This run uses the ASAP7 PDK with modified .lib files. The gates' delay, capacitance and power values were changed, so the results differ from those of the original ASAP7. The other PDK files (.lef, .gds, wire RC) are unchanged.

--- config.mk ---
export PLATFORM = asap7
export DESIGN_NAME = cla_adder_pipe
export DESIGN_NICKNAME = d
export VERILOG_FILES = /design/src/rtl/cla_adder_pipe.sv
export SDC_FILE = /design/constraint.sdc
export NUM_CORES = 1
export LEC_CHECK = 0
export BUFFER_PORTS_ARGS = -buffer_cell BUFx2_ASAP7_75t_R
export CAP_MARGIN = 20
export CORE_MARGIN = 0.5
export CORE_UTILIZATION = 55
export CORNER = WC
export DETAILED_ROUTE_END_ITERATION = 16
export PLACE_DENSITY = 0.88
export SLEW_MARGIN = 30
export SYNTH_ARGS = -nofsm -noshare
export SYNTH_HDL_FRONTEND = slang
export SYNTH_SLANG_ARGS = --single-unit
export WC_NLDM_LIB_FILES = /design/modified/asap7sc7p5t_AO_RVT_SS_nldm_211120.lib /design/modified/asap7sc7p5t_INVBUF_RVT_SS_nldm_220122.lib /design/modified/asap7sc7p5t_OA_RVT_SS_nldm_211120.lib /design/modified/asap7sc7p5t_SIMPLE_RVT_SS_nldm_211120.lib /design/modified/asap7sc7p5t_SEQ_RVT_SS_nldm_220123.lib
--- constraint.sdc ---
# times in ps, capacitances in fF
create_clock -name clk -period 567 [get_ports clk]
set_input_delay 56.7 -clock clk [delete_from_list [all_inputs] [get_ports clk]]
set_output_delay 56.7 -clock clk [all_outputs]
set_load 2 [all_outputs]
--- src/rtl/cla_adder_pipe.sv ---
// cla_adder_pipe: pipelined carry-lookahead adder, one BLOCK-bit group per stage.
// Optional subtract mode is compiled in with `define CLA_SUB_EN.
module cla_adder_pipe #(
   parameter int WIDTH = 16,
   parameter int BLOCK = 4
) (
   input  logic             clk,
   input  logic             rst_n,
   input  logic             in_valid,
   output logic             in_ready,
   input  logic [WIDTH-1:0] a,
   input  logic [WIDTH-1:0] b,
   input  logic             cin,
`ifdef CLA_SUB_EN
   input  logic             sub,
`endif
   output logic             out_valid,
   input  logic             out_ready,
   output logic [WIDTH-1:0] sum,
   output logic             cout,
   output logic             ovf
);

   localparam int NST = WIDTH / BLOCK;

   // One transaction in flight: valid, group carry, operands, partial sum.
   typedef struct packed {
      logic             v;
      logic             c;
      logic [WIDTH-1:0] a;
      logic [WIDTH-1:0] b;
      logic [WIDTH-1:0] s;
   } stg_t;

   stg_t src;
   stg_t st_q [NST];
   stg_t st_d [NST];
   logic adv;
   logic sub_e;

   // Flat lookahead: each carry is a sum of products of g, p and the group carry-in.
   function automatic logic [BLOCK:0] grp_add(
      input logic [BLOCK-1:0] x,
      input logic [BLOCK-1:0] y,
      input logic             ci
   );
      logic [BLOCK-1:0] g;
      logic [BLOCK-1:0] p;
      logic [BLOCK:0]   c;
      logic             t;
      g = x & y;
      p = x ^ y;
      c = '0;
      c[0] = ci;
      for (int i = 0; i < BLOCK; i++) begin
         t = ci;
         for (int j = 0; j <= i; j++) t = t & p[j];
         c[i+1] = t;
         for (int j = 0; j <= i; j++) begin
            t = g[j];
            for (int m = j + 1; m <= i; m++) t = t & p[m];
            c[i+1] = c[i+1] | t;
         end
      end
      return {c[BLOCK], p ^ c[BLOCK-1:0]};
   endfunction

`ifdef CLA_SUB_EN
   assign sub_e = sub;
`else
   assign sub_e = 1'b0;
`endif

   assign adv      = out_ready | ~out_valid;
   assign in_ready = adv;

   // Incoming operands with the effective B and carry-in already applied.
   always_comb begin
      src   = '0;
      src.v = in_valid;
      src.c = cin ^ sub_e;
      src.a = a;
      src.b = b ^ {WIDTH{sub_e}};
   end

   for (genvar k = 0; k < NST; k++) begin : g_stg
      stg_t           prev;
      stg_t           nxt;
      logic [BLOCK:0] r;

      if (k == 0) begin : g_first
         assign prev = src;
      end else begin : g_next
         assign prev = st_q[k-1];
      end

      assign r = grp_add(prev.a[k*BLOCK +: BLOCK],
                         prev.b[k*BLOCK +: BLOCK], prev.c);

      // Resolve group k and pass everything else along.
      always_comb begin
         nxt                      = prev;
         nxt.c                    = r[BLOCK];
         nxt.s[k*BLOCK +: BLOCK]  = r[BLOCK-1:0];
      end

      assign st_d[k] = nxt;
   end

   // Whole pipeline advances together; a stall freezes every stage.
   always_ff @(posedge clk or negedge rst_n) begin
      if (!rst_n) begin
         for (int k = 0; k < NST; k++) st_q[k] <= '0;
      end else if (adv) begin
         for (int k = 0; k < NST; k++) st_q[k] <= st_d[k];
      end
   end

   assign out_valid = st_q[NST-1].v;
   assign sum       = st_q[NST-1].s;
   assign cout      = st_q[NST-1].c;
   assign ovf       = (st_q[NST-1].a[WIDTH-1] == st_q[NST-1].b[WIDTH-1]) &&
                      (st_q[NST-1].s[WIDTH-1] != st_q[NST-1].a[WIDTH-1]);

endmodule

--- asap7_excerpts/config.mk ---
# Some lines of asap7/config.mk
# The design's config.mk overrides what is set with ?=.
export DONT_USE_CELLS          = *x1p*_ASAP7* *xp*_ASAP7*
export DONT_USE_CELLS          += SDF* ICG*
export PLACE_DENSITY ?= 0.60
export MIN_ROUTING_LAYER       ?= M2
export MIN_CLK_ROUTING_LAYER   ?= M4
export MAX_ROUTING_LAYER       ?= M7
--- asap7_excerpts/tech.lef ---
# Some lines of asap7/lef/asap7_tech_1x_201209.lef
LAYER M2
  TYPE ROUTING ;
  DIRECTION HORIZONTAL ;
  WIDTH 0.018 ;
  PITCH 0.045 0.036 ;
END M2
LAYER M3
  TYPE ROUTING ;
  DIRECTION VERTICAL ;
  PITCH 0.036 ;
  WIDTH 0.018 ;
END M3
LAYER M4
  TYPE ROUTING ;
  DIRECTION HORIZONTAL ;
  PITCH 0.048 ;
  WIDTH 0.024 ;
END M4
LAYER M5
  TYPE ROUTING ;
  DIRECTION VERTICAL ;
  PITCH 0.048 ;
  WIDTH 0.024 ;
END M5
LAYER M6
  TYPE ROUTING ;
  DIRECTION HORIZONTAL ;
  PITCH 0.064 ;
  WIDTH 0.032 ;
END M6
LAYER M7
  TYPE ROUTING ;
  DIRECTION VERTICAL ;
  PITCH 0.064 ;
  WIDTH 0.032 ;
  TYPE ROUTING ;
  DIRECTION VERTICAL ;
END M7
# Some lines of asap7/lef/asap7sc7p5t_28_R_1x_220121a.lef
SITE asap7sc7p5t
  CLASS CORE ;
  SIZE 0.054 BY 0.270 ;
END asap7sc7p5t
--- asap7_excerpts/setRC.tcl ---
# Some lines of asap7/setRC.tcl
# kohm/um and fF/um, for estimates until the routed wires are extracted.
set_layer_rc -layer M2 -resistance 4.62311E-02 -capacitance 1.84542E-01
set_layer_rc -layer M3 -resistance 3.63251E-02 -capacitance 1.53955E-01
set_layer_rc -layer M4 -resistance 2.03083E-02 -capacitance 1.89434E-01
set_layer_rc -layer M5 -resistance 1.93005E-02 -capacitance 1.71593E-01
set_layer_rc -layer M6 -resistance 1.18619E-02 -capacitance 1.76146E-01
set_layer_rc -layer M7 -resistance 1.25311E-02 -capacitance 1.47030E-01
set_wire_rc -signal -resistance 3.23151E-02 -capacitance 1.73323E-01
set_wire_rc -clock -resistance 5.13971E-02 -capacitance 1.44549E-01
--- asap7_excerpts/modified/cells.lib ---
/* modified .lib: these are not the original PDK's values */
/* An excerpt, not the whole library; the values are the modified ones that the flow read. It holds,
   for a selection of cell families, the type with the most instances after synthesis of run 1. Some
   cells of the worst setup path after layout of run 1 are included. Delay tables are given for some
   arcs of that path, cut to the rows and columns near its slews and loads. Where several tables fit
   an arc's edges, the slowest sets its delay; tables that set no delay on this path are left out.
   Further tables are examples, with their first few index points only. All files have the units and
   conditions of the first. Everything else is left out. */
/* /design/modified/asap7sc7p5t_AO_RVT_SS_nldm_211120.lib (modified) */
library (asap7sc7p5t_AO_RVT_SS_nldm_211120) {
  delay_model : table_lookup;
  capacitive_load_unit (1,ff);
  leakage_power_unit : "1pW";
  time_unit : "1ps";
  voltage_unit : "1V";
  nom_voltage : 0.63;
  lu_table_template (delay_template_7x7_x1) {
    variable_1 : input_net_transition;
    variable_2 : total_output_net_capacitance;
  }
  power_lut_template (power_template_7x7_x1) {
    variable_1 : input_transition_time;
    variable_2 : total_output_net_capacitance;
  }
  cell (AOI21x1_ASAP7_75t_R) {
    area : 0.11664;
    leakage_power () {
      value : 1808.77;
    }
    pin (Y) {
      direction : output;
      function : "(!A1 * !B) + (!A2 * !B)";
      timing () {
        related_pin : "A1";
        timing_sense : negative_unate;
        timing_type : combinational;
        cell_rise (delay_template_7x7_x1) {
          index_1 ("5, 10");
          index_2 ("0.36, 0.72, 1.44");
          values ( \
            "10.7196, 12.9074, 17.1199", \
            "11.7777, 13.9815, 18.2549" \
          );
        }
      }
      internal_power () {
        related_pin : "B";
        when : "(!A1 * !A2)";
        rise_power (power_template_7x7_x1) {
          index_1 ("5, 10");
          index_2 ("0.36, 0.72");
          values ( \
            "0.268874, 0.272166", \
            "0.26424, 0.265986" \
          );
        }
      }
    }
    pin (A1) {
      direction : input;
      capacitance : 1.17357;
    }
    pin (A2) {
      direction : input;
      capacitance : 1.0093;
    }
    pin (B) {
      direction : input;
      capacitance : 1.21564;
    }
  }
}
/* /design/modified/asap7sc7p5t_INVBUF_RVT_SS_nldm_220122.lib (modified) */
library (asap7sc7p5t_INVBUF_RVT_SS_nldm_211120) {
  lu_table_template (delay_template_7x7_x1) {
    variable_1 : input_net_transition;
    variable_2 : total_output_net_capacitance;
  }
  cell (BUFx2_ASAP7_75t_R) {
    area : 0.0729;
    leakage_power () {
      value : 1621.87;
    }
    pin (Y) {
      direction : output;
      function : "A";
      timing () {
        related_pin : "A";
        timing_sense : positive_unate;
        timing_type : combinational;
        cell_rise (delay_template_7x7_x1) {
          index_1 ("5, 10");
          index_2 ("1.44, 2.88, 5.76");
          values ( \
            "29.0444, 35.3487, 46.8448", \
            "31.302, 37.6345, 49.0123" \
          );
        }
      }
    }
    pin (A) {
      direction : input;
      capacitance : 0.450785;
    }
  }
  cell (INVx1_ASAP7_75t_R) {
    area : 0.04374;
    leakage_power () {
      value : 749.587;
    }
    pin (Y) {
      direction : output;
      function : "!A";
      timing () {
        related_pin : "A";
        timing_sense : negative_unate;
        timing_type : combinational;
        cell_fall (delay_template_7x7_x1) {
          index_1 ("10, 20, 40, 80");
          index_2 ("0.72, 1.44, 2.88");
          values ( \
            "8.53273, 11.4537, 17.4347", \
            "11.3231, 14.6737, 20.6199", \
            "15.2685, 20.0035, 27.1356", \
            "20.5909, 27.4167, 37.4236" \
          );
        }
      }
    }
    pin (A) {
      direction : input;
      capacitance : 0.509314;
    }
  }
}
/* /design/modified/asap7sc7p5t_OA_RVT_SS_nldm_211120.lib (modified) */
library (asap7sc7p5t_OA_RVT_SS_nldm_211120) {
  lu_table_template (delay_template_7x7_x1) {
    variable_1 : input_net_transition;
    variable_2 : total_output_net_capacitance;
  }
  power_lut_template (power_template_7x7_x1) {
    variable_1 : input_transition_time;
    variable_2 : total_output_net_capacitance;
  }
  cell (OA21x2_ASAP7_75t_R) {
    area : 0.10206;
    leakage_power () {
      value : 2770.2;
    }
    pin (Y) {
      direction : output;
      function : "(A1 * B) + (A2 * B)";
      timing () {
        related_pin : "B";
        timing_sense : positive_unate;
        timing_type : combinational;
        when : "(A1 * !A2)";
        cell_rise (delay_template_7x7_x1) {
          index_1 ("10, 20, 40");
          index_2 ("1.44, 2.88");
          values ( \
            "42.8834, 50.4587", \
            "46.1618, 53.7517", \
            "52.6456, 60.231" \
          );
        }
      }
      internal_power () {
        related_pin : "B";
        when : "(!A1 * A2)";
        rise_power (power_template_7x7_x1) {
          index_1 ("5, 10, 20");
          index_2 ("1.44, 2.88");
          values ( \
            "0.122512, 0.127894", \
            "0.120798, 0.12599", \
            "0.117903, 0.122605" \
          );
        }
      }
    }
    pin (A1) {
      direction : input;
      capacitance : 0.523265;
    }
    pin (A2) {
      direction : input;
      capacitance : 0.553782;
    }
    pin (B) {
      direction : input;
      capacitance : 0.54224;
    }
  }
}
/* /design/modified/asap7sc7p5t_SIMPLE_RVT_SS_nldm_211120.lib (modified) */
library (asap7sc7p5t_SIMPLE_RVT_SS_nldm_211120) {
  lu_table_template (delay_template_7x7_x1) {
    variable_1 : input_net_transition;
    variable_2 : total_output_net_capacitance;
  }
  cell (AND2x2_ASAP7_75t_R) {
    area : 0.08748;
    leakage_power () {
      value : 2936;
    }
    pin (Y) {
      direction : output;
      function : "(A * B)";
      timing () {
        related_pin : "A";
        timing_sense : positive_unate;
        timing_type : combinational;
        cell_rise (delay_template_7x7_x1) {
          index_1 ("5, 10, 20");
          index_2 ("1.44, 2.88, 5.76");
          values ( \
            "20.3988, 24.4889, 31.693", \
            "21.4267, 25.5149, 32.7239", \
            "23.3151, 27.3905, 34.5974" \
          );
        }
      }
    }
    pin (A) {
      direction : input;
      capacitance : 0.434071;
    }
    pin (B) {
      direction : input;
      capacitance : 0.475676;
    }
  }
  cell (FAx1_ASAP7_75t_R) {
    area : 0.20412;
    leakage_power () {
      value : 2816.59;
    }
    pin (CON) {
      direction : output;
      function : "(!A * !B) + (!A * !CI) + (!B * !CI)";
    }
    pin (SN) {
      direction : output;
      function : "(A * B * !CI) + (A * !B * CI) + (!A * B * CI) + (!A * !B * !CI)";
      timing () {
        related_pin : "CON";
        timing_sense : negative_unate;
        timing_type : combinational_fall;
        when : "(A * B * !CI)";
        cell_fall (delay_template_7x7_x1) {
          index_1 ("80, 160, 320");
          index_2 ("0.72, 1.44");
          values ( \
            "38.7632, 49.0224", \
            "51.2953, 65.6942", \
            "68.2566, 88.051" \
          );
        }
      }
    }
    pin (A) {
      direction : input;
      capacitance : 1.66461;
    }
    pin (B) {
      direction : input;
      capacitance : 1.82137;
    }
    pin (CI) {
      direction : input;
      capacitance : 1.38214;
    }
  }
  cell (NAND2x1_ASAP7_75t_R) {
    area : 0.08748;
    leakage_power () {
      value : 826.119;
    }
    pin (Y) {
      direction : output;
      function : "(!A) + (!B)";
      timing () {
        related_pin : "A";
        timing_sense : negative_unate;
        timing_type : combinational;
        cell_rise (delay_template_7x7_x1) {
          index_1 ("40, 80, 160");
          index_2 ("0.72, 1.44");
          values ( \
            "24.0721, 28.9632", \
            "32.5021, 39.1777", \
            "44.1534, 53.3122" \
          );
        }
      }
    }
    pin (A) {
      direction : input;
      capacitance : 1.08213;
    }
    pin (B) {
      direction : input;
      capacitance : 1.0816;
    }
  }
  cell (NOR2x1_ASAP7_75t_R) {
    area : 0.08748;
    leakage_power () {
      value : 1568.93;
    }
    pin (Y) {
      direction : output;
      function : "(!A * !B)";
      timing () {
        related_pin : "A";
        timing_sense : negative_unate;
        timing_type : combinational;
        cell_rise (delay_template_7x7_x1) {
          index_1 ("5, 10");
          index_2 ("0.72, 1.44");
          values ( \
            "9.62184, 12.8304", \
            "10.748, 13.9804" \
          );
        }
      }
    }
    pin (A) {
      direction : input;
      capacitance : 0.864989;
    }
    pin (B) {
      direction : input;
      capacitance : 0.879202;
    }
  }
  cell (OR3x1_ASAP7_75t_R) {
    area : 0.08748;
    leakage_power () {
      value : 973.409;
    }
    pin (Y) {
      direction : output;
      function : "(A) + (B) + (C)";
      timing () {
        related_pin : "A";
        timing_sense : positive_unate;
        timing_type : combinational;
        cell_rise (delay_template_7x7_x1) {
          index_1 ("5, 10, 20");
          index_2 ("0.72, 1.44, 2.88");
          values ( \
            "14.8231, 18.5783, 25.7741", \
            "16.1669, 19.9406, 27.1703", \
            "18.8468, 22.6005, 29.748" \
          );
        }
      }
    }
    pin (A) {
      direction : input;
      capacitance : 0.499753;
    }
    pin (B) {
      direction : input;
      capacitance : 0.464922;
    }
    pin (C) {
      direction : input;
      capacitance : 0.465396;
    }
  }
  cell (TIEHIx1_ASAP7_75t_R) {
    area : 0.04374;
    leakage_power () {
      value : 1.02695;
    }
    pin (H) {
      direction : output;
      function : "1";
    }
  }
}
/* /design/modified/asap7sc7p5t_SEQ_RVT_SS_nldm_220123.lib (modified) */
library (asap7sc7p5t_SEQ_RVT_SS_nldm_220123) {
  lu_table_template (delay_template_7x7) {
    variable_1 : input_net_transition;
    variable_2 : total_output_net_capacitance;
  }
  power_lut_template (passive_power_template_7x1) {
    variable_1 : input_transition_time;
  }
  cell (DFFASRHQNx1_ASAP7_75t_R) {
    area : 0.37908;
    leakage_power () {
      value : 5526.06;
    }
    pin (QN) {
      direction : output;
      function : "IQN";
      timing () {
        related_pin : "CLK";
        timing_sense : non_unate;
        timing_type : rising_edge;
        cell_rise (delay_template_7x7) {
          index_1 ("20, 40, 80");
          index_2 ("0.72, 1.44, 2.88");
          values ( \
            "63.9674, 70.4085, 81.058", \
            "69.452, 75.8768, 86.524", \
            "78.0623, 84.4873, 95.1365" \
          );
        }
      }
    }
    pin (CLK) {
      direction : input;
      capacitance : 0.512099;
      internal_power () {
        when : "(!D * !RESETN * !SETN * !QN)";
        rise_power (passive_power_template_7x1) {
          index_1 ("5, 10");
          values ( \
            "0.17406, 0.172771" \
          );
        }
      }
    }
    pin (D) {
      direction : input;
      capacitance : 0.622817;
    }
    pin (RESETN) {
      direction : input;
      capacitance : 0.830749;
    }
    pin (SETN) {
      direction : input;
      capacitance : 1.21116;
    }
    ff (IQN,IQNN) {
      clear : "!SETN";
      clocked_on : "CLK";
      next_state : "!D";
      preset : "!RESETN";
    }
  }
}
Results with the modified .lib:
# Word-level counts from Yosys, hierarchy flattened
# Index checks and enable logic that the tools add are counted.
# Widths: inputs -> output; s select.
dict set report totals {
  in_bits 37
  reg_bits 176
  output_inout_bits 20
}
dict set report classes {
  n_reduce_logical 1
  eq_ne 2
  bitwise 94
}
# operator n
set ops {}
lappend ops {{$or 1x1->1} 41}
lappend ops {{$and 1x1->1} 40}
lappend ops {{$xor 4x4->4} 8}
lappend ops {{$and 4x4->4} 4}
lappend ops {{$eq 1x1->1} 1}
lappend ops {{$logic_and 1x1->1} 1}
lappend ops {{$ne 1x1->1} 1}
lappend ops {{$not 1->1} 1}

# Logic depth before layout (Yosys ltp)
# Gate-level depths: netlist of run 1.
dict set report logic_depth {
  word_depth 9
  mapped_depth 10
  depth_no_buf 10
}

# Worst setup path after synthesis of run 1
# Ideal clock, no wire load.
dict set report synth_path {
  kind {register to register}
  startpoint {register g_stg[3].nxt[28] (netlist name)}
  endpoint {register sum[15] (netlist name)}
  path_buffers 0
  arrival_ps 419.4
  slack_ps 119.5
  setup_time_ps 28.1
  stages_incl_launch_ff 11
  path_cell_list {DFFASRHQNx1 -> INVx1 -> FAx1 -> INVx1 -> FAx1 -> INVx1 -> FAx1 -> INVx1 -> FAx1 -> NAND2x1 -> OA21x2}
}
dict set report synth_between {
  elab_chain_cells 8
  elab_cells_between_ends 11
  cone_classes {bitwise (11)}
}
# element line
set synth_lines {}
lappend synth_lines {{$xor 4x4->4} 52} ;# p = x ^ y;
lappend synth_lines {{$and 1x1->1 (3 in a row)} 57} ;# for (int j = 0; j <= i; j++) t = t & p[j];
lappend synth_lines {{$or 1x1->1 * (3 in a row)} 62} ;# c[i+1] = c[i+1] | t;
lappend synth_lines {{$xor 4x4->4 *} 65} ;# return {c[BLOCK], p ^ c[BLOCK-1:0]};
# Mark *: on every way between the ends. The rest lies on a longest branch, timed or not.
# A chain may end at the register's enable or synchronous reset.

# Worst setup path in the final report of run 1
dict set report layout_path {
  startpoint {register g_stg[3].nxt[44] (netlist name)}
  endpoint {register sum[15] (netlist name)}
}
dict set report layout_between {
  elab_chain_cells 8
  elab_cells_between_ends 11
  cone_classes {bitwise (11)}
}
# element line
set layout_lines {}
lappend layout_lines {{$xor 4x4->4} 52}
lappend layout_lines {{$and 1x1->1 (3 in a row)} 57}
lappend layout_lines {{$or 1x1->1 * (3 in a row)} 62}
lappend layout_lines {{$xor 4x4->4 *} 65}
# Marks and branches as above.

# Use of the excerpt's cells after synthesis of run 1
# cell n total_area_um2
set synth_cells_by_type {}
lappend synth_cells_by_type {DFFASRHQNx1 98 37.150}
lappend synth_cells_by_type {INVx1 58 2.537}
lappend synth_cells_by_type {AND2x2 42 3.674}
lappend synth_cells_by_type {NAND2x1 40 3.499}
lappend synth_cells_by_type {OA21x2 38 3.878}
lappend synth_cells_by_type {AOI21x1 34 3.966}
lappend synth_cells_by_type {BUFx2 22 1.604}
lappend synth_cells_by_type {NOR2x1 17 1.487}
lappend synth_cells_by_type {FAx1 16 3.266}
lappend synth_cells_by_type {OR3x1 1 0.087}
lappend synth_cells_by_type {TIEHIx1 1 0.044}
lappend synth_cells_by_type {{types not in the excerpt (8)} 43 4.855}
lappend synth_cells_by_type {{all cells} 410 66.047}

# Slew, load and delay along the final worst setup path of run 1
# Loads are pin plus wire capacitance. Wire resistance can move a delay away from a plain table lookup.
dict set report layout_launch {
  kind {register to register}
  launch_clk_at_ps 116.4
}
# cell pins edges input_wire_delay_ps input_slew_ps output_load_fF arc_delay_ps
set layout_arcs {}
lappend layout_arcs {DFFASRHQNx1 CLK->QN rise->rise 0.0 55.9 0.58 71.7}
lappend layout_arcs {INVx1 A->Y rise->fall 0.0 21.4 2.24 18.3}
lappend layout_arcs {FAx1 CI->CON fall->rise 0.2 23.5 0.61 38.2}
lappend layout_arcs {INVx1 A->Y rise->fall 0.0 62.8 1.53 24.8}
lappend layout_arcs {FAx1 CI->CON fall->rise 0.1 26.2 0.72 41.0}
lappend layout_arcs {INVx1 A->Y rise->fall 0.1 66.2 1.46 24.9}
lappend layout_arcs {FAx1 CI->CON fall->rise 0.1 26.3 0.69 40.6}
lappend layout_arcs {INVx1 A->Y rise->fall 0.0 65.4 1.48 24.9}
lappend layout_arcs {FAx1 CI->CON fall->rise 0.1 26.3 1.26 49.6}
lappend layout_arcs {FAx1 CON->SN rise->fall 0.0 82.1 1.19 45.8}
lappend layout_arcs {NAND2x1 A->Y fall->rise 0.1 76.1 0.71 31.5}
lappend layout_arcs {OA21x2 B->Y rise->rise 0.1 39.5 0.72 48.7}
dict set report layout_path_end {
  arrival_ps 577.3
  required_time_ps 657.7
  slack_ps 80.4
}

Results with the modified .lib:
==> run_results.csv, run 1 <==
group,metric,value,unit
outcome,outcome,"completed",
synth,synth_top_area_share,56.2,%
worst_setup_path,regToRegEndpoint,"sum[15]$_DFFE_PN0P_",
drt,drt_wl_total,1030,um
place,place_area,74.3,um^2
worst_setup_path,crit_path_start_kind,"flip-flop",
worst_setup_path,cp_max_fo,2,
timing,maxSlewViolCount,0,
grt,grt_use_total,9.31,%
timing,finalCritPeriodShare,85.8,%
clock_tree,clock_latency,116,ps
clock_tree,cts_tree,"done",
timing,worst_pin_slew,259,ps
worst_setup_path,cp_slowest_cell,"FAx1",
drt,wl_per_cell,1.50,um
place,hpwl,686,um
clock_tree,clock_sinks,98,
min_path,min_from,"b[0]",
timing,skew,9.03,ps
min_path,min_path_type,"primary input to flip-flop",
floorplanning,core-area,118,um^2
min_path,min_path_cells,3,
synth,synth-seq-cells,98,
final_layout,multiInputGateArea,22.3,um^2
clock_tree,clock_tree.buffer_depth,2,
timing,setup_violations,0,
pwr,power_density,8090,mW/mm^2
final_layout,stdcell_count,684,
synth,synthesis.area,66.0,um^2
synth,synthTopCellsByArea,"DFFASRHQNx1 56%, AOI21x1 6.0%, OA21x2 5.9%",
drt,firstDrtPassIters,3,
clock_tree,cts_root_buf,"BUFx4",
grt,grt_pass1_wl,1680,um
synth,avgSynthCellArea,0.161,um^2
worst_setup_path,crit_path_cell_trace,"INVx1 -> FAx1 -> INVx1 -> FAx1 -> INVx1 -> FAx1 -> INVx1 -> FAx1 -> NAND2x1 -> OA21x2",
place,post-place-cells,615,
timing,rsz0062_at_grt,"false",
timing,finalHoldViolations,0,
timing,layout_min_cycle_time,487,ps
pwr,max-vdd-ir-drop,3.40,mV
drt,antenna_left,0,
min_path,hold_end,"g_stg[1].nxt[0]$_DFFE_PN0P_",
timing,fmax,2060,MHz
place,numPortBuffers,56,
final_layout,diodes,0,
pwr,p_leak,767,nW
floorplanning,die_y,12.0,um
worst_setup_path,crit_path_end_kind,"flip-flop",
floorplanning,die-area,143,um^2
final_layout,drive_above_1_share,35.4,%
timing,slew_headroom,19.1,%
place,gp_congestion,0.528,
clock_tree,cts_setup_buffers,0,
final_layout,finalNetCount,652,
worst_setup_path,worst-endpoint-required,658,ps
flow_run,drv_cap,0,
drt,drc,0,
drt,via_count,3964,
place,dpl_worst_slack,81.0,ps
final_layout,area_growth,20.7,%
clock_tree,clk_pin_slew,56,ps
synth,syn_inst,410,
worst_setup_path,regToRegStartpoint,"g_stg[3].nxt[44]$_DFFE_PN0P_",
grt,grt_start_max_net_pins,87,
floorplanning,die_w,12.0,um
final_layout,regArea,37.1,um^2
synth,synth_cell_types,19,
final_layout,fin_area,79.7,um^2
floorplanning,rows,40,
worst_setup_path,path_class,"flip-flop to flip-flop",
grt,grt_pass1_vias,3710,
drt,drtIter0Drc,139,
worst_setup_path,reg2reg_setup_slack,80,ps
timing,layout_setup_ws,80.4,ps
clock_tree,htree_levels,3,
grt,grt-ovfl-total,0,
worst_setup_path,reg2reg_depth,10,
worst_setup_path,cp.arrival,577,ps
drt,viasPerCell,5.80,
synth,yosysWarningCount,1,
synth,ys_seq_area_share,56.2,%
timing,finalSetupTns,0,ps
synth,synth_largest_area_cell,"DFFASRHQNx1",
final_layout,n_fill_cell,543,
clock_tree,cts_buffers,9,
pwr,power,0.645,mW
floorplanning,design.portCount,57,
floorplanning,initial_utilization,56.1,%
worst_setup_path,slowest_delay,95,ps
==> how the worst max path moves through the flow <==
stage                                to                    startpoint  cells after the start
CTS                 sum[15]$_DFFE_PN0P_  g_stg[3].nxt[28]$_DFFE_PN0P_                     10
global route        sum[15]$_DFFE_PN0P_  g_stg[3].nxt[44]$_DFFE_PN0P_                     10
finish              sum[15]$_DFFE_PN0P_  g_stg[3].nxt[44]$_DFFE_PN0P_                     10
detailed placement  sum[15]$_DFFE_PN0P_  g_stg[3].nxt[28]$_DFFE_PN0P_                     10
global placement    sum[15]$_DFFE_PN0P_  g_stg[3].nxt[28]$_DFFE_PN0P_                     10
floorplan           sum[15]$_DFFE_PN0P_  g_stg[3].nxt[28]$_DFFE_PN0P_                     10
==> area by class of cell <==
class / count / area share (%)
Clock buffer: 10 / 1.41
Clock inverter: 6 / 0.585
Inverter: 59 / 3.33
Multi-Input combinational cell: 215 / 28.0
Sequential cell: 98 / 46.6
Tap cell: 80 / 2.93
Tie cell: 98 / 5.38
Timing Repair Buffer: 118 / 11.8
==> cells in the mapped netlist, drive strengths merged <==
cell type	n
DFFASRHQN	98
INV	59
AND2	42
NAND2	40
OA21	38
BUF	37
AOI21	34
AO21	25
NOR2	18
FA	16
OAI21	1
OR3	1
TIEHI	1
==> critical path: cells and delay by family (launching register included) <==
family / cells / cell delay, ps
flip-flops: 1 / 72
buffers and inverters: 4 / 93
AND/OR/NAND/NOR: 1 / 32
adder cells (fa/ha/maj): 4 / 215
AO/OA/AOI/OAI: 1 / 49
==> cell families (layout without fill, tap and decap cells) <==
| kind of cell | after synthesis | in the layout | share of synthesized area, % |
|---|---|---|---|
| buf+inv | 96 | 193 | 9.91 |
| flops | 98 | 98 | 56.2 |
| fa+ha+maj | 16 | 16 | 4.94 |
| simple gates | 101 | 101 | 13.5 |
| other cells | 1 | 98 | 0.0662 |
| compound gates | 98 | 98 | 15.4 |
==> through the flow <==
| stage | utilization (%) | hold WS [ps] |
|---|---|---|
| finish | 67.7 | 4.04 |
| global route | 67.7 | 0.759 |
| CTS | 66.3 | 0.138 |
| detailed placement | 63.0 | 65.7 |
| global placement | 62.5 | 64.0 |
| floorplan | - | 34.4 |
==> cells in the final DEF (no fill, tap or decap) <==
master,instances
INVx6,1
OR3x1,1
BUFx6f,3
OA21x2,38
BUFx4,9
BUFx16f,2
FAx1,16
INVx3,1
BUFx2,108
TIEHIx1,98
AND2x2,42
INVx5,3
AO21x1,25
INVx1,60
DFFASRHQNx1,98
NOR2x2,1
BUFx10,1
NOR2x1,17
OAI21x1,1
BUFx3,5
AOI21x1,34
NAND2x1,40
==> registers in the layout, indices dropped and copies added (netlist names) <==
| name | cells |
|---|---|
| sum | 16 |
| out_valid | 1 |
| g_stg.prev | 3 |
| cout | 1 |
| st_q | 2 |
| g_stg.nxt | 75 |
==> layer usage <==
layer	vias up	track usage [%]	routed length (um)
M1	1483	-	-
M2	2181	22.1	345
M3	248	18.6	543
M4	52	1.84	96
M5	0	3.83	43
M6	0	0	0
M7	-	0	0
==> repair_timing <==
item                      in CTS  in global routing
hold endpoints to repair      48                 35
hold buffers                  31                 22
resized for setup              0                  0
==> report_power, final <==
| part | switching [mW] | internal (mW) | total [mW] |
|---|---|---|---|
| clock | 0.0574 | 0.0299 | 0.0874 |
| sequential | 0.0366 | 0.214 | 0.251 |
| combinational | 0.157 | 0.150 | 0.307 |
| total | 0.251 | 0.394 | 0.645 |
Power figures use the tool's default switching activity.
==> run 2: changes to the inputs <==
--- a/config.mk
+++ b/config.mk
@@ -5,13 +5,14 @@
 export SDC_FILE = /design/constraint.sdc
 export NUM_CORES = 1
 export LEC_CHECK = 0
+export ABC_AREA = 1
 export BUFFER_PORTS_ARGS = -buffer_cell BUFx2_ASAP7_75t_R
 export CAP_MARGIN = 20
 export CORE_MARGIN = 0.5
 export CORE_UTILIZATION = 55
 export CORNER = WC
 export DETAILED_ROUTE_END_ITERATION = 16
-export PLACE_DENSITY = 0.88
+export PLACE_DENSITY = 0.87
 export SLEW_MARGIN = 30
 export SYNTH_ARGS = -nofsm -noshare
 export SYNTH_HDL_FRONTEND = slang
Results with the modified .lib:
==> run 2 against run 1 <==
  * Sequential power down 10%
  * Clock skew down 0.41 ps
  * Combinational power up 6%
  * Largest power group unchanged
==> run_results.csv, run 2 <==
group,metric,value,unit
floorplanning,rows,44,
drt,viasPerCell,5.00,
clock_tree,clk_pin_slew,56,ps
pwr,p_leak,1010,nW
worst_setup_path,worst-endpoint-required,658,ps
drt,via_count,4324,
drt,drc,0,
grt,grt_start_max_net_pins,39,
pwr,power_density,6800,mW/mm^2
drt,drtIter0Drc,103,
worst_setup_path,cp-endpoint,"g_stg[2].nxt[7]$_DFFE_PN0P_",
grt,grt_pass1_vias,4368,
clock_tree,clock_latency,114,ps
synth,ys_dominant_reg_cell,"DFFASRHQNx1",
timing,rsz0062_at_grt,"false",
floorplanning,die_y,13.0,um
worst_setup_path,reg2reg_depth,11,
place,post-place-cells,796,
final_layout,drive_above_1_share,37.1,%
worst_setup_path,reg2reg_setup_slack,137,ps
clock_tree,clock_tree.buffer_depth,2,
clock_tree,clock_sinks,98,
synth,synthTopCellsByArea,"DFFASRHQNx1 47%, NOR2x1 16%, AND2x2 11%",
timing,slew_headroom,44.7,%
place,hpwl,731,um
drt,drt_wl_total,992,um
clock_tree,cts_root_buf,"BUFx4",
synth,avgSynthCellArea,0.137,um^2
synth,synth_most_common_cell,"NOR2x1",
clock_tree,cts_tree,"done",
pwr,power,0.640,mW
synth,syn_inst,581,
timing,worst_pin_slew,177,ps
grt,grt_use_total,8.19,%
final_layout,stdcell_count,864,
worst_setup_path,regToRegStartpoint,"g_stg[1].nxt[20]$_DFFE_PN0P_",
synth,synth_cell_types,12,
timing,finalSetupTns,0,ps
worst_setup_path,crit_start,"g_stg[1].nxt[20]$_DFFE_PN0P_",
final_layout,finalNetCount,826,
timing,maxSlewViolCount,0,
grt,grt-ovfl-total,0,
synth,yosysWarningCount,1,
worst_setup_path,cp_max_fo,2,
worst_setup_path,cp.arrival,521,ps
synth,synth-seq-cells,98,
floorplanning,die-area,170,um^2
synth,async_flop_share,100,%
synth,synthesis.area,79.5,um^2
timing,skew,8.61,ps
worst_setup_path,regToRegEndpoint,"g_stg[2].nxt[7]$_DFFE_PN0P_",
flow_run,drv_cap,0,
floorplanning,die_w,13.0,um
synth,synth_largest_area_cell,"DFFASRHQNx1",
final_layout,final_cell_mix,"145 x NOR2x1, 131 x INVx1, 109 x BUFx2",
synth,ys_top_cells_by_count,"145 x NOR2x1, 130 x INVx1, 98 x AND2x2, 98 x DFFASRHQNx1, 55 x NOR2x2",
floorplanning,initial_utilization,56.1,%
final_layout,diodes,0,
grt,grt_pass1_wl,1800,um
min_path,min_path_type,"primary input to flip-flop",
worst_setup_path,crit_path_end_kind,"flip-flop",
drt,firstDrtPassIters,3,
drt,antenna_left,0,
floorplanning,design.portCount,57,
synth,ys_seq_area_share,46.7,%
place,gp_congestion,0.544,
timing,layout_min_cycle_time,430,ps
timing,fmax,2330,MHz
clock_tree,cts_buffers,9,
final_layout,largest_reg_flops,75,
floorplanning,core-area,142,um^2
timing,setup_violations,0,
synth,synth_top_area_share,46.7,%
drt,wl_per_cell,1.15,um
final_layout,area_growth,18.3,%
outcome,outcome,"completed",
timing,finalHoldViolations,0,
pwr,max-vdd-ir-drop,2.00,mV
clock_tree,htree_levels,3,
timing,finalCritPeriodShare,75.8,%
final_layout,final_common_cell,"NOR2x1",
place,numPortBuffers,56,
worst_setup_path,crit_path_start_kind,"flip-flop",
worst_setup_path,path_class,"flip-flop to flip-flop",
[run 2: cell type report]
cell class                      instances  area [um^2]
Fill cell                             676         47.7
Sequential cell                        98         37.1
Inverter                              131         5.74
Clock buffer                           10         1.36
Multi-Input combinational cell        314         32.5
Tap cell                               88         2.57
Timing Repair Buffer                  121         10.1
Clock inverter                          4        0.262
Tie cell                               98         4.29
[run 2: worst min path at each step]
stage,from,end,cells past startpoint,slack [ps]
3_3_place_gp,g_stg[3].nxt[49]$_DFFE_PN0P_,out_valid$_DFFE_PN0P_,2,74
5_1_grt,cin,g_stg[1].nxt[0]$_DFFE_PN0P_,5,4
4_1_cts,cin,g_stg[1].nxt[0]$_DFFE_PN0P_,5,8
6_report,cin,g_stg[1].nxt[0]$_DFFE_PN0P_,5,10
2_1_floorplan,rst_n,cout$_DFFE_PN0P_,0,34
3_5_place_dp,rst_n,sum[13]$_DFFE_PN0P_,1,73
[run 2: what timing repair did]
item / in CTS / in global routing
resized for setup: 0 / 0
hold buffers: 54 / 0
endpoints found under the setup margin: 0 / 0
hold endpoints to repair: 50 / 0
setup buffers: 0 / 0
[run 2: stage by stage]
stage | hold WS, ps | setup WS, ps | util (%) | instance area (um^2)
5_1_grt | 4.27 | 112 | 66.3 | 94.0
2_1_floorplan | 34.4 | 168 | - | 83.7
3_5_place_dp | 73.4 | 135 | 62.4 | 88.5
3_3_place_gp | 73.6 | 148 | 61.6 | 87.3
4_1_cts | 7.65 | 135 | 66.3 | 94.0
6_report | 9.94 | 137 | 66.3 | 94.0
[run 2: kinds of logic (layout without fill, tap and decap cells)]
family                     Yosys count  after routing  synth area share (%)
DFF                                 98             98                  46.7
buffers and inverters              168            266                  12.3
and+or+nand+nor                    298            298                  36.8
other                                1             98                0.0550
adders and majority gates           16             16                  4.11
[run 2: report_power, final]
group          internal, mW  leakage (nW)  total (mW)  switching [mW]
registers             0.198           363       0.226          0.0279
logic                 0.166           619       0.325           0.158
clock network        0.0341          25.0      0.0881          0.0539
total                 0.399          1010       0.640           0.240
[run 2: metal layers]
layer	vias up	wire length, um	global-route usage, %
M7	-	0	0
M6	0	0	0
M5	0	33	2.94
M4	36	61	1.81
M3	164	531	17.2
M2	2294	366	18.1
M1	1830	-	-
[run 2: worst max-delay path, cell delays in order, from the launching register on]
cell	delay [ps]
DFFASRHQNx1	76
INVx1	20
FAx1	43
INVx1	24
FAx1	38
INVx1	24
FAx1	38
INVx1	24
FAx1	74
INVx1	20
NOR2x1	14
NOR2x1	11
==> run 3: changes to the inputs <==
--- a/config.mk
+++ b/config.mk
@@ -5,14 +5,14 @@
 export SDC_FILE = /design/constraint.sdc
 export NUM_CORES = 1
 export LEC_CHECK = 0
-export ABC_AREA = 1
+export ABC_AREA = 0
 export BUFFER_PORTS_ARGS = -buffer_cell BUFx2_ASAP7_75t_R
 export CAP_MARGIN = 20
 export CORE_MARGIN = 0.5
 export CORE_UTILIZATION = 55
 export CORNER = WC
 export DETAILED_ROUTE_END_ITERATION = 16
-export PLACE_DENSITY = 0.87
+export PLACE_DENSITY = 0.88
 export SLEW_MARGIN = 30
 export SYNTH_ARGS = -nofsm -noshare
 export SYNTH_HDL_FRONTEND = slang
==> constraint.sdc (replaced) <==
# times in ps, capacitances in fF
create_clock -name clk -period 420 [get_ports clk]
set_input_delay 42 -clock clk [delete_from_list [all_inputs] [get_ports clk]]
set_output_delay 42 -clock clk [all_outputs]
set_load 2 [all_outputs]
Results with the modified .lib:
==> run 3 against run 2 <==
  * The run now ends with negative setup slack unresolved
  * Clock skew shrank 0.94 ps
  * Core utilization grew 3.5 points
  * Sequential power grew 51%
  * Register-to-register slack lost 190 ps
  * Clock power grew 68%
  * Clock-buffer cell count grew 1
  * First-iteration DRC count grew 26%
  * Hold slack lost 3.6 ps
  * Combinational power grew 32%
  * Critical endpoint is now sum[15]$_DFFE_PN0P_
  * Highest routed layer unchanged
==> run_results.csv, run 3 (synthesized netlist as in run 1, its figures left out) <==
group,metric,value,unit
outcome,outcome,"finished, violations left",
outcome,failed_checks,"negative setup slack",
pwr,power_density,11100,mW/mm^2
timing,finalHoldViolations,0,
final_layout,final_cell_mix,"117 x BUFx2, 98 x DFFASRHQNx1, 98 x TIEHIx1",
final_layout,finalNetCount,671,
grt,grt_pass1_vias,3782,
floorplanning,core-area,118,um^2
min_path,min_path_type,"primary input to flip-flop",
timing,fmax,2110,MHz
worst_setup_path,crit_path_end_kind,"flip-flop",
pwr,p_leak,799,nW
timing,layout_min_cycle_time,473,ps
clock_tree,clock_sinks,98,
timing,layout_setup_ws,-53.3,ps
floorplanning,design.portCount,57,
pwr,comb_power_share,46.7,%
pwr,seq_power_share,37.2,%
drt,viasPerCell,5.78,
worst_setup_path,path_class,"flip-flop to flip-flop",
clock_tree,clock_latency,118,ps
pwr,p_sw_share,38.0,%
timing,setup_violations,4,
floorplanning,die_y,12.0,um
floorplanning,rows,40,
clock_tree,htree_levels,3,
flow_run,drv_cap,0,
floorplanning,die_w,12.0,um
pwr,p_int,0.567,mW
worst_setup_path,worst-endpoint-required,515,ps
drt,antenna_left,0,
place,hpwl,660,um
worst_setup_path,cp_max_fo,2,
grt,grt_pass1_wl,1720,um
min_path,min_path_cells,4,
place,gp_congestion,0.545,
floorplanning,die-area,143,um^2
final_layout,largest_reg_flops,75,
pwr,power,0.916,mW
clock_tree,cts_buffers,9,
drt,via_count,4065,
timing,rsz0062_at_grt,"true",
worst_setup_path,crit_path_start_kind,"flip-flop",
final_layout,diodes,0,
final_layout,drive_above_1_share,39.0,%
clock_tree,cts_tree,"done",
floorplanning,initial_utilization,56.1,%
pwr,power.switching,0.349,mW
clock_tree,clock_tree.buffer_depth,2,
drt,firstDrtPassIters,4,
grt,grt-ovfl-total,0,
drt,drc,0,
timing,finalCritPeriodShare,113,%
final_layout,n_fill_cell,512,
worst_setup_path,cp.arrival,568,ps
place,numPortBuffers,56,
drt,drtIter0Drc,130,
final_layout,final_common_cell,"BUFx2",
timing,worst_pin_slew,194,ps
timing,maxSlewViolCount,0,
worst_setup_path,reg2reg_depth,10,
timing,skew,7.68,ps
place,dpl_worst_slack,-48.9,ps
grt,grt_start_max_net_pins,56,
clock_tree,cts_root_buf,"BUFx4",
clock_tree,clk_pin_slew,59,ps
final_layout,utilization,69.9,%
drt,wl_per_cell,1.45,um
timing,fin_hold_ws,6.34,ps
grt,grt_use_total,9.53,%
final_layout,area_growth,24.6,%
timing,slew_headroom,39.3,%
drt,drt_wl_total,1020,um
pwr,max-vdd-ir-drop,4.81,mV
pwr,power.share.clock,16.1,%
## run 3: cell types whose count changed in the layout (fill, tap and decap cells not counted), sizes merged, moves of 2 or more
cell | before | now
OA21 | 0 | 38
BUF | 131 | 148
AND2 | 98 | 42
INV | 135 | 62
AOI21 | 0 | 34
NAND2 | 0 | 40
CKINVDC | 0 | 2
NOR2 | 200 | 18
AO21 | 0 | 25
## run 3: path summary, 6_finish.rpt
kind | startpoint | to | slack, ps
min | a[0] | g_stg[1].nxt[0]$_DFFE_PN0P_ | 6
min in group asynchronous | rst_n | g_stg[2].nxt[24]$_DFFE_PN0P_ | 12
max | g_stg[3].nxt[28]$_DFFE_PN0P_ | sum[15]$_DFFE_PN0P_ | -53
max reg2reg | g_stg[3].nxt[28]$_DFFE_PN0P_ | sum[15]$_DFFE_PN0P_ | -53
max in group asynchronous | rst_n | sum[5]$_DFFE_PN0P_ | 321
min reg2reg | g_stg[1].nxt[3]$_DFFE_PN0P_ | g_stg[2].nxt[3]$_DFFE_PN0P_ | 55
## run 3: per-stage QoR
stage	area, um^2	TNS, ps	instances
after CTS	81.9	-73.3	699
final	82.3	-94.2	703
after detailed placement	74.5	-55.9	620
after global routing	82.3	-222	703
after floorplan	70.3	-24.4	507
after global placement	74.5	-38.3	620
## run 3: critical path, stage by stage (launching register included)
cell	delay [ps]
DFFASRHQNx1	76
INVx2	16
FAx1	41
INVx1	25
FAx1	39
INVx1	24
FAx1	39
INVx1	24
FAx1	93
NAND2x1	27
OA21x2	47
## run 3: repair_timing
item                       CTS  global route
hold buffers                63             0
hold endpoints to repair    94             0
setup endpoints to repair    3             7
setup buffers                0             4
pin swaps                    1             4
## run 3: layer usage
metal | vias up | wire length (um) | track usage, %
M4 | 50 | 85 | 2.54
M6 | 0 | 0 | 0
M3 | 243 | 551 | 19.7
M1 | 1521 | - | -
M7 | - | 0 | 0
M2 | 2251 | 353 | 22.1
M5 | 0 | 32 | 2.85
## run 3: cell type report
type                       instances  area (um^2)  area share [%]
inverter                          59         2.77            3.37
timing repair buffer             137         10.8            13.1
clock buffer                      11         1.79            2.18
tap                               80         2.33            2.83
sequential                        98         37.1            45.1
multi-input combinational        215         22.3            27.1
clock inverter                     5        0.889            1.08
tie                               98         4.29            5.21
## run 3: power by group through the flow
stage | Combinational, mW | Clock [mW] | Sequential, mW
final | 0.428 | 0.148 | 0.341
after CTS | 0.421 | 0.148 | 0.340
after global routing | 0.451 | 0.155 | 0.346
after floorplan | 0.377 | 0 | 0.338
after detailed placement | 0.410 | 0 | 0.345
after global placement | 0.404 | 0 | 0.342
